==> src/rtl/imem_boot_ctrl.sv <==
// imem_boot_ctrl: packs a host byte stream into imem words and holds the core in reset while loading; IMEM_CHECKSUM_EN adds a trailing XOR check byte
module imem_boot_ctrl #(
  parameter int DEPTH = 16,
  parameter int AW = 4
) (
  input  logic          clk,
  input  logic          rst,
  input  logic          load_start,
  input  logic [AW:0]   load_len,
  input  logic          rx_valid,
  input  logic [7:0]    rx_data,
  output logic          rx_ready,
  output logic          mem_we,
  output logic [AW-1:0] mem_waddr,
  output logic [31:0]   mem_wdata,
  output logic          cpu_rst,
  output logic          busy,
  output logic          done
`ifdef IMEM_CHECKSUM_EN
  ,
  output logic          err
`endif
);
`ifdef IMEM_CHECKSUM_EN
  typedef enum logic [2:0] {RELEASE, RUN, LOAD, CHECK, ERR} state_t;
`else
  typedef enum logic [2:0] {RELEASE, RUN, LOAD} state_t;
`endif
  localparam logic [AW:0] FULL = (AW+1)'(DEPTH);
  localparam logic [AW:0] ONE = (AW+1)'(1);
  state_t state_q, state_d;
  logic [AW:0] len_q, len_d, cnt_q, cnt_d;
  logic [1:0] idx_q, idx_d;
  logic [23:0] word_q, word_d;
  logic we_q, we_d, done_q, done_d;
  logic [AW-1:0] waddr_q, waddr_d;
  logic [31:0] wdata_q, wdata_d;
  logic hs, start;
`ifdef IMEM_CHECKSUM_EN
  logic [7:0] xor_q, xor_d;
  logic err_q, err_d;
  assign busy = state_q == LOAD || state_q == CHECK;
  assign start = load_start && (state_q == RUN || state_q == ERR);
  assign err = err_q;
`else
  assign busy = state_q == LOAD;
  assign start = load_start && state_q == RUN;
`endif
  assign rx_ready = busy;
  assign hs = rx_valid && rx_ready;
  assign cpu_rst = state_q != RUN;
  assign mem_we = we_q;
  assign mem_waddr = waddr_q;
  assign mem_wdata = wdata_q;
  assign done = done_q;
  always_ff @(posedge clk or posedge rst) begin
    if (rst) begin
      state_q <= RELEASE;
      len_q <= '0;
      cnt_q <= '0;
      idx_q <= '0;
      word_q <= '0;
      we_q <= 1'b0;
      waddr_q <= '0;
      wdata_q <= '0;
      done_q <= 1'b0;
`ifdef IMEM_CHECKSUM_EN
      xor_q <= '0;
      err_q <= 1'b0;
`endif
    end else begin
      state_q <= state_d;
      len_q <= len_d;
      cnt_q <= cnt_d;
      idx_q <= idx_d;
      word_q <= word_d;
      we_q <= we_d;
      waddr_q <= waddr_d;
      wdata_q <= wdata_d;
      done_q <= done_d;
`ifdef IMEM_CHECKSUM_EN
      xor_q <= xor_d;
      err_q <= err_d;
`endif
    end
  end
  always_comb begin
    state_d = state_q;
    len_d = len_q;
    cnt_d = cnt_q;
    idx_d = idx_q;
    word_d = word_q;
    we_d = 1'b0;
    waddr_d = waddr_q;
    wdata_d = wdata_q;
    done_d = 1'b0;
`ifdef IMEM_CHECKSUM_EN
    xor_d = xor_q;
    err_d = err_q;
`endif
    if (start) begin
      state_d = LOAD;
      len_d = (load_len == '0 || load_len > FULL) ? FULL : load_len;
      cnt_d = '0;
      idx_d = '0;
`ifdef IMEM_CHECKSUM_EN
      xor_d = '0;
      err_d = 1'b0;
`endif
    end else if (state_q == RELEASE) begin
      state_d = RUN;
    end else if (hs && state_q == LOAD) begin
      idx_d = idx_q + 2'd1;
      word_d = {idx_q == 2'd2 ? rx_data : word_q[23:16],
                idx_q == 2'd1 ? rx_data : word_q[15:8],
                idx_q == 2'd0 ? rx_data : word_q[7:0]};
`ifdef IMEM_CHECKSUM_EN
      xor_d = xor_q ^ rx_data;
`endif
      if (idx_q == 2'd3) begin
        we_d = 1'b1;
        waddr_d = cnt_q[AW-1:0];
        wdata_d = {rx_data, word_q};
        cnt_d = cnt_q + ONE;
        if (cnt_q + ONE == len_q) begin
`ifdef IMEM_CHECKSUM_EN
          state_d = CHECK;
`else
          state_d = RELEASE;
          done_d = 1'b1;
`endif
        end
      end
    end
`ifdef IMEM_CHECKSUM_EN
    else if (hs && state_q == CHECK) begin
      state_d = rx_data == xor_q ? RELEASE : ERR;
      done_d = rx_data == xor_q;
      err_d = rx_data != xor_q;
    end
`endif
  end
endmodule

==> config.mk <==
export PLATFORM = asap7
export DESIGN_NAME = imem_boot_ctrl
export DESIGN_NICKNAME = d
export VERILOG_FILES = /design/src/rtl/imem_boot_ctrl.sv
export SDC_FILE = /design/constraint.sdc
export NUM_CORES = 1
export LEC_CHECK = 0
export ABC_CLOCK_PERIOD_IN_PS = 404
export BUFFER_PORTS_ARGS = -buffer_cell BUFx2_ASAP7_75t_R
export CAP_MARGIN = 0
export CORE_ASPECT_RATIO = 1.75
export CORE_MARGIN = 2.5
export CORE_UTILIZATION = 50
export CORNER = BC
export CTS_CLUSTER_DIAMETER = 50
export CTS_CLUSTER_SIZE = 10
export DETAILED_ROUTE_END_ITERATION = 10
export PLACE_DENSITY_LB_ADDON = 0.05
export SETUP_SLACK_MARGIN = 2.0
export SYNTH_ARGS = -nofsm -noshare
export SYNTH_HDL_FRONTEND = slang
export SYNTH_SLANG_ARGS = --single-unit
==> constraint.sdc <==
# times in ps, capacitances in fF
create_clock -name clk -period 404 [get_ports clk]
set_input_delay 0 -clock clk [delete_from_list [all_inputs] [get_ports clk]]
set_output_delay 0 -clock clk [all_outputs]
set_load 5 [all_outputs]
==> impl_table.tex, run 1 <==
\begin{tabular}{lr}
\hline
Metric & Value \\
\hline
\multicolumn{2}{l}{\textbf{Timing}} \\
Period Utilization, post-route & a little under 70\% \\
Final Hold Viols & 0 \\
Final period demand of the worst path & 273 ps \\
Remaining max-slew budget at the tightest pin & 19.2\% \\
Maximum operating frequency & around 3.7 GHz \\
Transition time of the tightest slew-check pin & approximately 260 ps \\
Pins Over Slew Limit & 0 \\
Worst Skew & approximately 2.4 ps \\
Setup repair after global routing missed its margin & false \\
Number of setup violations in the final report & 0 \\
Final-layout setup total negative slack & 0 ps \\
\multicolumn{2}{l}{\textbf{Detailed routing}} \\
Routed wire length on M3 & around 560 um \\
Detailed-route DRC error count & 0 \\
Routed length on M2 & $\sim$340 um \\
Number of DRC markers after the initial detailed-route iteration & roughly 120 \\
Via density & between 5 and 6 \\
Via count & 3292 \\
Final ANT Viol Nets & 0 \\
Wirelength per Cell & approximately 1.7 um \\
Total length of routed M4 wires & between 70 and 80 um \\
Total Routed Length & between 1000 and 1500 um \\
Length of the first detailed-routing pass in iterations & 4 \\
DR top layer & M5 \\
\multicolumn{2}{l}{\textbf{Clock network}} \\
Number of clock buffers inserted by TritonCTS & 9 \\
Clock slew at reported path FFs & approximately 16 ps \\
Hold bufs inserted after CTS & 53 \\
Total number of clock tree sinks & 76 \\
Depth of the CTS H-tree & 3 \\
Setup Buffers After CTS & 0 \\
Clock tree from TritonCTS & built \\
Max Buffers Root-to-Sink & 2 \\
Count of instances resized after the clock tree is built & 0 \\
Worst-skew pair later-pin latency & approximately 46 ps \\
Clock Tree Root & BUFx4\_ASAP7\_75t\_R \\
\multicolumn{2}{l}{\textbf{Worst setup path}} \\
Cell family with the largest share of critical-path delay & buffers and inverters \\
Biggest fanout along the worst timing path & between 50 and 60 \\
Setup crit end kind & flip-flop \\
Req. time, crit path & between 400 and 500 ps \\
Data arrival time at the worst-slack endpoint & approximately 310 ps \\
Type of element launching the critical path & flip-flop \\
Max stage delay on crit path & 65 ps \\
Ordered list of cells on the worst path & OR5x2, INVx3, BUFx3, OA21x2 \\
CP max-delay cell & OR5x2\_ASAP7\_75t\_R \\
Bufs and invs on worst path & 2 \\
Start-to-end type of the worst setup path & reg -> reg \\
\multicolumn{2}{l}{\textbf{Synthesis}} \\
Synthesized cell area & 50.4 um\^{}2 \\
Most common cell in the synthesized netlist & DFFASRHQNx1\_ASAP7\_75t\_R \\
Area leader, netlist & DFFASRHQNx1\_ASAP7\_75t\_R \\
Area share of xor/xnor cells in the synthesized design & $\sim$2.9\% \\
Number of storage elements in the synthesis netlist & 76 \\
Main flop type after synthesis & DFFASRHQNx1\_ASAP7\_75t\_R \\
Commonest cells post-synth & 76 x DFFASRHQNx1\_ASAP7\_75t\_R, 60 x OA21x2\_ASAP7\_75t\_R, 53 x NAND2x1\_ASAP7\_75t\_R \\
Synthesized-area fraction occupied by adder cells & 0\% \\
Area fraction in and, or, nand and nor cells after synthesis & 16.6\% \\
Number of warning messages in the yosys log & 1 \\
Biggest area contributors in the synthesized netlist & DFFASRHQNx1\_ASAP7\_75t\_R 57\%, OA21x2\_ASAP7\_75t\_R 12\%, NAND2x1\_ASAP7\_75t\_R 9.2\% \\
Syn Area/Cell & roughly 0.16 um\^{}2 \\
Asr flop ratio synth & 100\% \\
Complex-gate fraction of the synthesized area & between 15 and 20\% \\
Fraction of synthesized cell area taken by the top area cell type & a little under three fifths \\
Distinct cells, synth & 28 \\
Post-synthesis sequential area ratio & 57.2\% \\
Number of cells produced by synthesis & between 300 and 400 \\
Largest family of logic cells by synthesized area & simple AND/OR/NAND/NOR gates \\
\multicolumn{2}{l}{\textbf{GRT}} \\
First-pass GRT wire length & between 1500 and 2000 um \\
Number of global-route vias before repair & between 3000 and 4000 \\
Grt total ovfl & 0 \\
All-Layer GR Usage & about 5.4\% \\
Largest net degree at the start of global routing & 77 \\
\multicolumn{2}{l}{\textbf{Placement}} \\
Number of placed cells counting well taps & approximately 530 \\
Estimated wirelength of the detail-placed design & 715 um \\
Final RePlAce weighted congestion & approximately 0.51 \\
Port Buffer Count & 57 \\
\multicolumn{2}{l}{\textbf{Floorplanning}} \\
Die H & around 18 um \\
Core region area & 97.3 um\^{}2 \\
Initial standard-cell utilization of the core & between 50\% and 60\% \\
Die Footprint & between 200 and 250 um\^{}2 \\
I/O pin cnt & between 50 and 60 \\
Overall die width & between 10 and 15 um \\
Number of placement rows & 48 \\
\multicolumn{2}{l}{\textbf{Hold path}} \\
Min-Delay Path Class & in -> async \\
\multicolumn{2}{l}{\textbf{Finish}} \\
Area added between synthesis and finish & 28.1\% \\
Ratio of cells with drive above 1 in the final layout & a little over two fifths \\
Post-layout nets & 519 \\
Number of antenna repair diodes & 0 \\
Cell Count, Final, Fillers Out & 601 \\
\multicolumn{2}{l}{\textbf{Pwr}} \\
Total leakage power & between 30 and 40 nW \\
Peak supply drop & about 2.3 mV \\
Pwr/cell area & just under 8000 mW/mm\^{}2 \\
\multicolumn{2}{l}{\textbf{Flow run}} \\
Max-capacitance violation count & 0 \\
\multicolumn{2}{l}{\textbf{Status}} \\
Result of the run & complete, no violations \\
\hline
\end{tabular}
cell usage in the layout (no fill, tap or decap), types with 3 or more instances in the layout:
cell	netlist	routed
AND3x1_ASAP7_75t_R	7	7
AND2x2_ASAP7_75t_R	6	6
INVx1_ASAP7_75t_R	52	51
OR2x2_ASAP7_75t_R	8	8
XNOR2x2_ASAP7_75t_R	6	6
TIEHIx1_ASAP7_75t_R	1	76
DFFASRHQNx1_ASAP7_75t_R	76	76
BUFx8_ASAP7_75t_R	0	4
AOI21x1_ASAP7_75t_R	3	3
BUFx2_ASAP7_75t_R	4	110
BUFx4_ASAP7_75t_R	0	9
AO21x1_ASAP7_75t_R	6	6
OA21x2_ASAP7_75t_R	60	60
OAI21x1_ASAP7_75t_R	4	4
NAND2x1_ASAP7_75t_R	53	53
OR3x1_ASAP7_75t_R	9	9
worst reg2reg max path, delay by kind of cell, from the launching register on:
family          cells  stage delay, ps
flops               1              57
compound gates      1              23
buf+inv             2             115
simple gates        1              65
state kept, by name, indices dropped and copies added (netlist names):
signal and cells:
mem_wdata 32, word_q 24, cnt_q 5, len_q 5
mem_waddr 4, idx_q 2, state_q 2, done 1
mem_we 1
metal layers:
| layer | track usage (%) | vias to the layer above |
|---|---|---|
| M6 | 0 | 0 |
| M2 | 9.76 | 1821 |
| M7 | 0 | - |
| M4 | 2.34 | 51 |
| M1 | - | 1279 |
| M5 | 1.82 | 0 |
| M3 | 12.1 | 141 |
kinds of logic after synthesis:
group | Yosys count
AO/OA/AOI/OAI | 74
XOR/XNOR | 9
buffers and inverters | 71
flip-flops | 76
other | 1
AND/OR/NAND/NOR | 91
power breakdown:
group | switching, mW | leakage [nW] | internal (mW)
Combinational | 0.0423 | 21.1 | 0.0323
Clock | 0.0920 | 1.34 | 0.0986
Sequential | 0.00747 | 9.06 | 0.234
metrics by stage:
step           utilization (%)  cell area [um^2]  hold WS, ps  worst slack (ps)  power (mW)
6_report                  66.4              64.6         3.81               131       0.506
2_1_floorplan                -              53.7         4.88               217       0.295
3_3_place_gp              60.7              59.0         21.9               146       0.312
3_5_place_dp              60.7              59.0         22.0               142       0.313
5_1_grt                   66.4              64.6         3.88               121       0.522
4_1_cts                   66.4              64.6         4.71               140       0.508
final cells by class:
type | count | area, um^2
fillers | 535 | 32.7
flip-flops and latches | 76 | 28.8
multi-input cells | 174 | 17.4
repair buffers | 111 | 8.11
tie cells | 76 | 3.32
well taps | 96 | 2.80
inverters | 54 | 2.42
clock buffers | 13 | 1.62
clock inverters | 1 | 0.0729
final timing paths:
check                                   from           end  slack, ps  cells after the start
worst max register to register    state_q[1]  mem_wdata[6]        131                      4
max in group asynchronous                rst      cnt_q[0]        342                      2
min in group clk                  load_start    state_q[0]          5                      4
worst min register to register  mem_waddr[0]  mem_waddr[0]         41                      1
worst min-delay path                     rst      len_q[1]          4                      2
worst max-delay path              state_q[1]  mem_wdata[6]        131                      4
No activity file was read; power rests on OpenSTA's default activity.
==> inputs of run 2 (changes only) <==
Settings changed: ABC_CLOCK_PERIOD_IN_PS 404 to 255.
Clock period 404 ps to 255 ps, I/O delays scaled along.
==> impl_table.tex, run 2 (synthesis gave the netlist of run 1 again) <==
\begin{tabular}{lr}
\hline
Metric & Value \\
\hline
\multicolumn{2}{l}{\textbf{Hold path}} \\
Min-Delay Path Depth & 4 \\
Sink of the worst hold path & state\_q[0] \\
Min-Delay Path Class & in -> reg (was in -> async) \\
Hold Path Origin & load\_start \\
\multicolumn{2}{l}{\textbf{Clock network}} \\
Number of clock buffers inserted by TritonCTS & 9 (unchanged) \\
Worst-skew pair later-pin latency & 48 ps (was 46 ps) \\
Total number of clock tree sinks & 76 (unchanged) \\
Max Buffers Root-to-Sink & 2 (unchanged) \\
Clock tree from TritonCTS & built (unchanged) \\
Depth of the CTS H-tree & 3 (unchanged) \\
Clock Tree Root & BUFx4\_ASAP7\_75t\_R (unchanged) \\
Clock slew at reported path FFs & 18 ps (was 16 ps) \\
Setup Buffers After CTS & 0 (unchanged) \\
\multicolumn{2}{l}{\textbf{GRT}} \\
M3 layer usage reported by global route & 12.2\% (was 12.1\%) \\
M2 Resource Use GR & 10.2\% (was 9.76\%) \\
Number of global-route vias before repair & 3227 (was 3233) \\
First-pass GRT wire length & 1660 um (was 1620 um) \\
All-Layer GR Usage & 5.51\% (was 5.40\%) \\
Largest net degree at the start of global routing & 41 (was 77) \\
M4 demand-to-capacity share in global routing & 2.24\% (was 2.34\%) \\
Grt total ovfl & 0 (unchanged) \\
Most congested layer reported by global routing & M3 (unchanged) \\
\multicolumn{2}{l}{\textbf{Finish}} \\
Post-layout nets & 526 (was 519) \\
Ratio of cells with drive above 1 in the final layout & 43.0\% (was 42.0\%) \\
Cell Count, Final, Fillers Out & 610 (was 601) \\
Design Area, Final & 65.5 um\^{}2 (was 64.6 um\^{}2) \\
Number of antenna repair diodes & 0 (unchanged) \\
Flip-flop count of the largest register after layout & 32 (unchanged) \\
Utilization after layout & 67.3\% (was 66.4\%) \\
Area added between synthesis and finish & 29.9\% (was 28.1\%) \\
Leading cell types in the layout, fill and taps excluded & 114 x BUFx2\_ASAP7\_75t\_R, 76 x DFFASRHQNx1\_ASAP7\_75t\_R, 76 x TIEHIx1\_ASAP7\_75t\_R (was 110 x BUFx2\_ASAP7\_75t\_R, 76 x DFFASRHQNx1\_ASAP7\_75t\_R, 76 x TIEHIx1\_ASAP7\_75t\_R) \\
Most frequent standard cell in the layout excluding fill and tap cells & BUFx2\_ASAP7\_75t\_R (unchanged) \\
\multicolumn{2}{l}{\textbf{Worst setup path}} \\
Register-to-Register Setup Slack & 32 ps (was 131 ps) \\
Setup crit end kind & flip-flop (unchanged) \\
Biggest fanout along the worst timing path & 16 (was 52) \\
Type of element launching the critical path & flip-flop (unchanged) \\
Start-to-end type of the worst setup path & reg -> reg (unchanged) \\
Cells on worst reg2reg path & 5 (was 4) \\
End of the worst register-to-register path & word\_q[4] (was mem\_wdata[6]) \\
Req. time, crit path & 289 ps (was 437 ps) \\
Data arrival time at the worst-slack endpoint & 257 ps (was 306 ps) \\
Startpoint of the worst register-to-register path & state\_q[1] (unchanged) \\
\multicolumn{2}{l}{\textbf{Floorplanning}} \\
Number of placement rows & 48 (unchanged) \\
I/O pin cnt & 58 (unchanged) \\
Overall die width & 12.6 um (unchanged) \\
Core region area & 97.3 um\^{}2 (unchanged) \\
Die Footprint & 230 um\^{}2 (unchanged) \\
Initial standard-cell utilization of the core & 51.8\% (unchanged) \\
Die H & 18.3 um (unchanged) \\
\multicolumn{2}{l}{\textbf{Detailed routing}} \\
Via count & 3359 (was 3292) \\
Detailed-route DRC error count & 0 (unchanged) \\
Via density & 5.51 (was 5.48) \\
Total Routed Length & 1010 um (about the same) \\
Number of DRC markers after the initial detailed-route iteration & 80 (was 123) \\
Length of the first detailed-routing pass in iterations & 4 (unchanged) \\
Final ANT Viol Nets & 0 (unchanged) \\
Wirelength per Cell & 1.66 um (was 1.68 um) \\
\multicolumn{2}{l}{\textbf{Timing}} \\
Pins Over Slew Limit & 0 (unchanged) \\
Final Hold Viols & 0 (unchanged) \\
Final-layout setup total negative slack & 0 ps (unchanged) \\
Period Utilization, post-route & 87.5\% (was 67.6\%) \\
Remaining max-slew budget at the tightest pin & 60.9\% (was 19.2\%) \\
Transition time of the tightest slew-check pin & 125 ps (was 259 ps) \\
Setup repair after global routing missed its margin & false (unchanged) \\
Final period demand of the worst path & 223 ps (was 273 ps) \\
Number of setup violations in the final report & 0 (unchanged) \\
Worst Skew & 3.63 ps (was 2.40 ps) \\
Maximum operating frequency & 4.48 GHz (was 3.66 GHz) \\
\multicolumn{2}{l}{\textbf{Placement}} \\
Post-placement cell area & 59.4 um\^{}2 (was 59.0 um\^{}2) \\
Port Buffer Count & 57 (unchanged) \\
Estimated wirelength of the detail-placed design & 739 um (was 715 um) \\
Final RePlAce weighted congestion & 0.521 (was 0.512) \\
Number of placed cells counting well taps & 537 (was 534) \\
\multicolumn{2}{l}{\textbf{Pwr}} \\
Peak supply drop & 3.79 mV (was 2.27 mV) \\
Pwr/cell area & 12700 mW/mm\^{}2 (was 7840 mW/mm\^{}2) \\
Final total power & 0.830 mW (was 0.506 mW) \\
Total leakage power & 32.4 nW (was 31.5 nW) \\
\multicolumn{2}{l}{\textbf{Flow run}} \\
Max-capacitance violation count & 0 (unchanged) \\
\multicolumn{2}{l}{\textbf{Status}} \\
Result of the run & complete, no violations (unchanged) \\
\hline
\end{tabular}
run 2: cell types whose count changed in the layout (fill, tap and decap cells not counted):
cell	previous run	this run
BUFx2_ASAP7_75t_R	110	114
BUFx6f_ASAP7_75t_R	0	2
BUFx3_ASAP7_75t_R	1	2
INVx5_ASAP7_75t_R	0	1
BUFx12_ASAP7_75t_R	0	2
INVx4_ASAP7_75t_R	0	2
BUFx8_ASAP7_75t_R	4	1
run 2: power by group:
part | internal, mW | switching (mW)
Sequential | 0.369 | 0.0122
Clock | 0.164 | 0.165
Combinational | 0.0530 | 0.0670
run 2: stage by stage:
| stage | setup WS, ps | hold WS (ps) |
|---|---|---|
| final | 31.8 | 5.33 |
| after global routing | 27.5 | 3.20 |
| after CTS | 34.3 | 3.50 |
| after detailed placement | 50.3 | 21.7 |
| after global placement | 52.3 | 21.7 |
| after floorplan | 67.6 | 4.88 |
run 2: what timing repair did:
action | in CTS | in global routing
hold buffers | 57 | 0
gates resized for setup | 0 | 0
hold endpoints to repair | 76 | 0
run 2: how the worst max path moves through the flow:
stage | from | depth (start not counted) | to
final | state_q[1] | 5 | word_q[4]
after global routing | state_q[1] | 5 | word_q[11]
after CTS | state_q[1] | 5 | word_q[4]
after detailed placement | state_q[1] | 4 | word_q[6]
after global placement | state_q[1] | 4 | word_q[3]
after floorplan | state_q[1] | 6 | word_q[16]
run 2: cell type report:
class / count / area [um^2]
Tie cell: 76 / 3.32
Tap cell: 96 / 2.80
Multi-Input combinational cell: 174 / 17.4
Sequential cell: 76 / 28.8
Fill cell: 526 / 31.8
Inverter: 54 / 2.42
Clock buffer: 12 / 1.56
Clock inverter: 4 / 0.350
Timing Repair Buffer: 118 / 8.78
run 2: worst max-delay path, stage by stage (launching register included):
cell                     delay (ps)
DFFASRHQNx1_ASAP7_75t_R          58
OR3x1_ASAP7_75t_R                38
OR3x1_ASAP7_75t_R                59
NAND2x1_ASAP7_75t_R              19
OA21x2_ASAP7_75t_R               18
BUFx2_ASAP7_75t_R                13
run 2: metal layers:
metal | vias to the layer above | wire (um)
M6 | 0 | 0
M1 | 1296 | -
M4 | 43 | 93
M7 | - | 0
M2 | 1853 | 316
M5 | 0 | 39
M3 | 167 | 565
==> inputs of run 3 (changes only) <==
Settings changed: ABC_CLOCK_PERIOD_IN_PS 255 to 250, CORE_ASPECT_RATIO 1.75 to 1.25, PLACE_DENSITY from default to 0.82, PLACE_DENSITY_LB_ADDON 0.05 to default.
Clock period 255 ps to 250 ps, I/O delays scaled along.
==> impl_table.tex, run 3 (synthesis gave the netlist of run 1 again) <==
\begin{tabular}{lr}
\hline
Metric & Value \\
\hline
\multicolumn{2}{l}{\textbf{Status}} \\
Result of the run & complete, no violations (unchanged) \\
\multicolumn{2}{l}{\textbf{Finish}} \\
Flip-flop count of the largest register after layout & 32 (unchanged) \\
Post-layout nets & 525 (was 526) \\
Leading cell types in the layout, fill and taps excluded & 113 x BUFx2\_ASAP7\_75t\_R, 76 x DFFASRHQNx1\_ASAP7\_75t\_R, 76 x TIEHIx1\_ASAP7\_75t\_R (was 114 x BUFx2\_ASAP7\_75t\_R, 76 x DFFASRHQNx1\_ASAP7\_75t\_R, 76 x TIEHIx1\_ASAP7\_75t\_R) \\
Area used by multi-input combinational logic & 17.4 um\^{}2 (unchanged) \\
Filler cells & 498 (was 526) \\
Most frequent standard cell in the layout excluding fill and tap cells & BUFx2\_ASAP7\_75t\_R (unchanged) \\
Ratio of cells with drive above 1 in the final layout & 42.9\% (was 43.0\%) \\
Number of antenna repair diodes & 0 (unchanged) \\
Cell Count, Final, Fillers Out & 593 (was 610) \\
Area occupied by registers & 28.8 um\^{}2 (unchanged) \\
Area added between synthesis and finish & 28.1\% (was 29.9\%) \\
\multicolumn{2}{l}{\textbf{Worst setup path}} \\
Ordered list of cells on the worst path & OR3x1, OR3x1, NAND2x1, OA21x2, BUFx2 (unchanged) \\
CP max-delay cell & OR3x1\_ASAP7\_75t\_R (unchanged) \\
Req. time, crit path & 284 ps (was 289 ps) \\
Max stage delay on crit path & 59 ps (about the same) \\
Most frequent cell on the critical path & OR3x1\_ASAP7\_75t\_R (unchanged) \\
Type of element launching the critical path & flip-flop (unchanged) \\
Setup crit end kind & flip-flop (unchanged) \\
Data arrival time at the worst-slack endpoint & 260 ps (was 257 ps) \\
Start-to-end type of the worst setup path & reg -> reg (unchanged) \\
Biggest fanout along the worst timing path & 16 (unchanged) \\
\multicolumn{2}{l}{\textbf{Placement}} \\
Final RePlAce weighted congestion & 0.532 (was 0.521) \\
Number of placed cells counting well taps & 522 (was 537) \\
Port Buffer Count & 57 (unchanged) \\
Estimated wirelength of the detail-placed design & 725 um (was 739 um) \\
\multicolumn{2}{l}{\textbf{Clock network}} \\
Setup Buffers After CTS & 0 (unchanged) \\
Clock tree from TritonCTS & built (unchanged) \\
Clock slew at reported path FFs & 18 ps (about the same) \\
Number of clock buffers inserted by TritonCTS & 9 (unchanged) \\
Clock Tree Root & BUFx4\_ASAP7\_75t\_R (unchanged) \\
Worst-skew pair later-pin latency & 47 ps (was 48 ps) \\
Total number of clock tree sinks & 76 (unchanged) \\
Max Buffers Root-to-Sink & 2 (unchanged) \\
Depth of the CTS H-tree & 3 (unchanged) \\
\multicolumn{2}{l}{\textbf{Flow run}} \\
Max-capacitance violation count & 0 (unchanged) \\
\multicolumn{2}{l}{\textbf{Detailed routing}} \\
Length of the first detailed-routing pass in iterations & 4 (unchanged) \\
Via count & 3339 (was 3359) \\
Total Routed Length & 994 um (was 1010 um) \\
Total length of routed M4 wires & 94 um (was 93 um) \\
Via density & 5.63 (was 5.51) \\
Wirelength per Cell & 1.68 um (was 1.66 um) \\
Final ANT Viol Nets & 0 (unchanged) \\
Routed length on M2 & 330 um (was 316 um) \\
Number of DRC markers after the initial detailed-route iteration & 91 (was 80) \\
Routed wire length on M3 & 529 um (was 565 um) \\
Detailed-route DRC error count & 0 (unchanged) \\
\multicolumn{2}{l}{\textbf{Floorplanning}} \\
Die H & 16.2 um (was 18.3 um) \\
Number of placement rows & 40 (was 48) \\
Core region area & 96.2 um\^{}2 (was 97.3 um\^{}2) \\
Die Footprint & 227 um\^{}2 (was 230 um\^{}2) \\
I/O pin cnt & 58 (unchanged) \\
Initial standard-cell utilization of the core & 52.4\% (was 51.8\%) \\
Overall die width & 14.0 um (was 12.6 um) \\
\multicolumn{2}{l}{\textbf{Timing}} \\
Final-layout setup total negative slack & 0 ps (unchanged) \\
Remaining max-slew budget at the tightest pin & 56.2\% (was 60.9\%) \\
Maximum operating frequency & 4.42 GHz (was 4.48 GHz) \\
Period Utilization, post-route & 90.5\% (was 87.5\%) \\
Final Hold Viols & 0 (unchanged) \\
Setup repair after global routing missed its margin & false (unchanged) \\
Pins Over Slew Limit & 0 (unchanged) \\
Transition time of the tightest slew-check pin & 140 ps (was 125 ps) \\
Worst Skew & 2.89 ps (was 3.63 ps) \\
Final period demand of the worst path & 226 ps (was 223 ps) \\
Number of setup violations in the final report & 0 (unchanged) \\
\multicolumn{2}{l}{\textbf{GRT}} \\
Grt total ovfl & 0 (unchanged) \\
First-pass GRT wire length & 1600 um (was 1660 um) \\
Number of global-route vias before repair & 3238 (was 3227) \\
All-Layer GR Usage & 5.47\% (was 5.51\%) \\
Largest net degree at the start of global routing & 44 (was 41) \\
\multicolumn{2}{l}{\textbf{Hold path}} \\
Min-Delay Path Class & in -> async (was in -> reg) \\
\multicolumn{2}{l}{\textbf{Pwr}} \\
Total leakage power & 31.9 nW (was 32.4 nW) \\
Pwr/cell area & 12500 mW/mm\^{}2 (was 12700 mW/mm\^{}2) \\
Peak supply drop & 4.51 mV (was 3.79 mV) \\
\hline
\end{tabular}
run 3: final timing paths:
kind / from / to / slack [ps] / cells past startpoint
worst max register to register: state_q[1] / word_q[15] / 24 / 5
min in group clk: load_start / state_q[0] / 6 / 4
worst min register to register: mem_waddr[0] / mem_waddr[0] / 40 / 1
max in group asynchronous: rst / mem_wdata[6] / 168 / 5
worst max-delay path: state_q[1] / word_q[15] / 24 / 5
worst min-delay path: rst / mem_wdata[24] / 5 / 4
run 3: worst max-delay path: cells and delay by family, from the launching register on:
family | cells | cell delay (ps)
AND/OR/NAND/NOR | 3 | 118
buffers and inverters | 1 | 13
flip-flops | 1 | 58
AO/OA/AOI/OAI | 1 | 18
run 3: power breakdown:
group          total [mW]  switching (mW)  internal [mW]
Sequential          0.389          0.0125          0.376
Clock               0.298           0.167          0.130
Combinational       0.123          0.0691         0.0536
Total               0.809           0.249          0.560
run 3: layout make-up:
class                   instances  area share, %
inverters                      54           3.75
repair buffers                117           13.3
flip-flops and latches         76           44.6
clock buffers                  11           1.90
multi-input cells             174           27.0
well taps                      80           3.61
clock inverters                 5          0.655
tie cells                      76           5.15
run 3: timing repair:
item,4_1_cts,5_1_grt
hold endpoints to repair,81,0
gates resized for setup,0,0
hold buffers,55,0
run 3: per-stage QoR:
step	setup slack (ps)	hold WS, ps	total power, mW	instance area (um^2)	util, %
5_1_grt	21.9	5.66	0.833	64.6	67.1
2_1_floorplan	62.6	4.88	0.477	53.7	-
6_report	23.7	5.20	0.809	64.6	67.1
3_3_place_gp	47.2	21.6	0.504	58.9	61.2
4_1_cts	27.4	3.73	0.812	64.6	67.1
3_5_place_dp	43.1	21.2	0.505	58.9	61.2
run 3: metal layers:
metal | up-vias | track usage, % | share of wire [%]
M4 | 43 | 2.51 | 9.5
M3 | 174 | 11.8 | 53
M7 | - | 0 | 0
M6 | 0 | 0 | 0
M2 | 1830 | 10.4 | 33
M1 | 1292 | - | -
M5 | 0 | 1.83 | 4.0
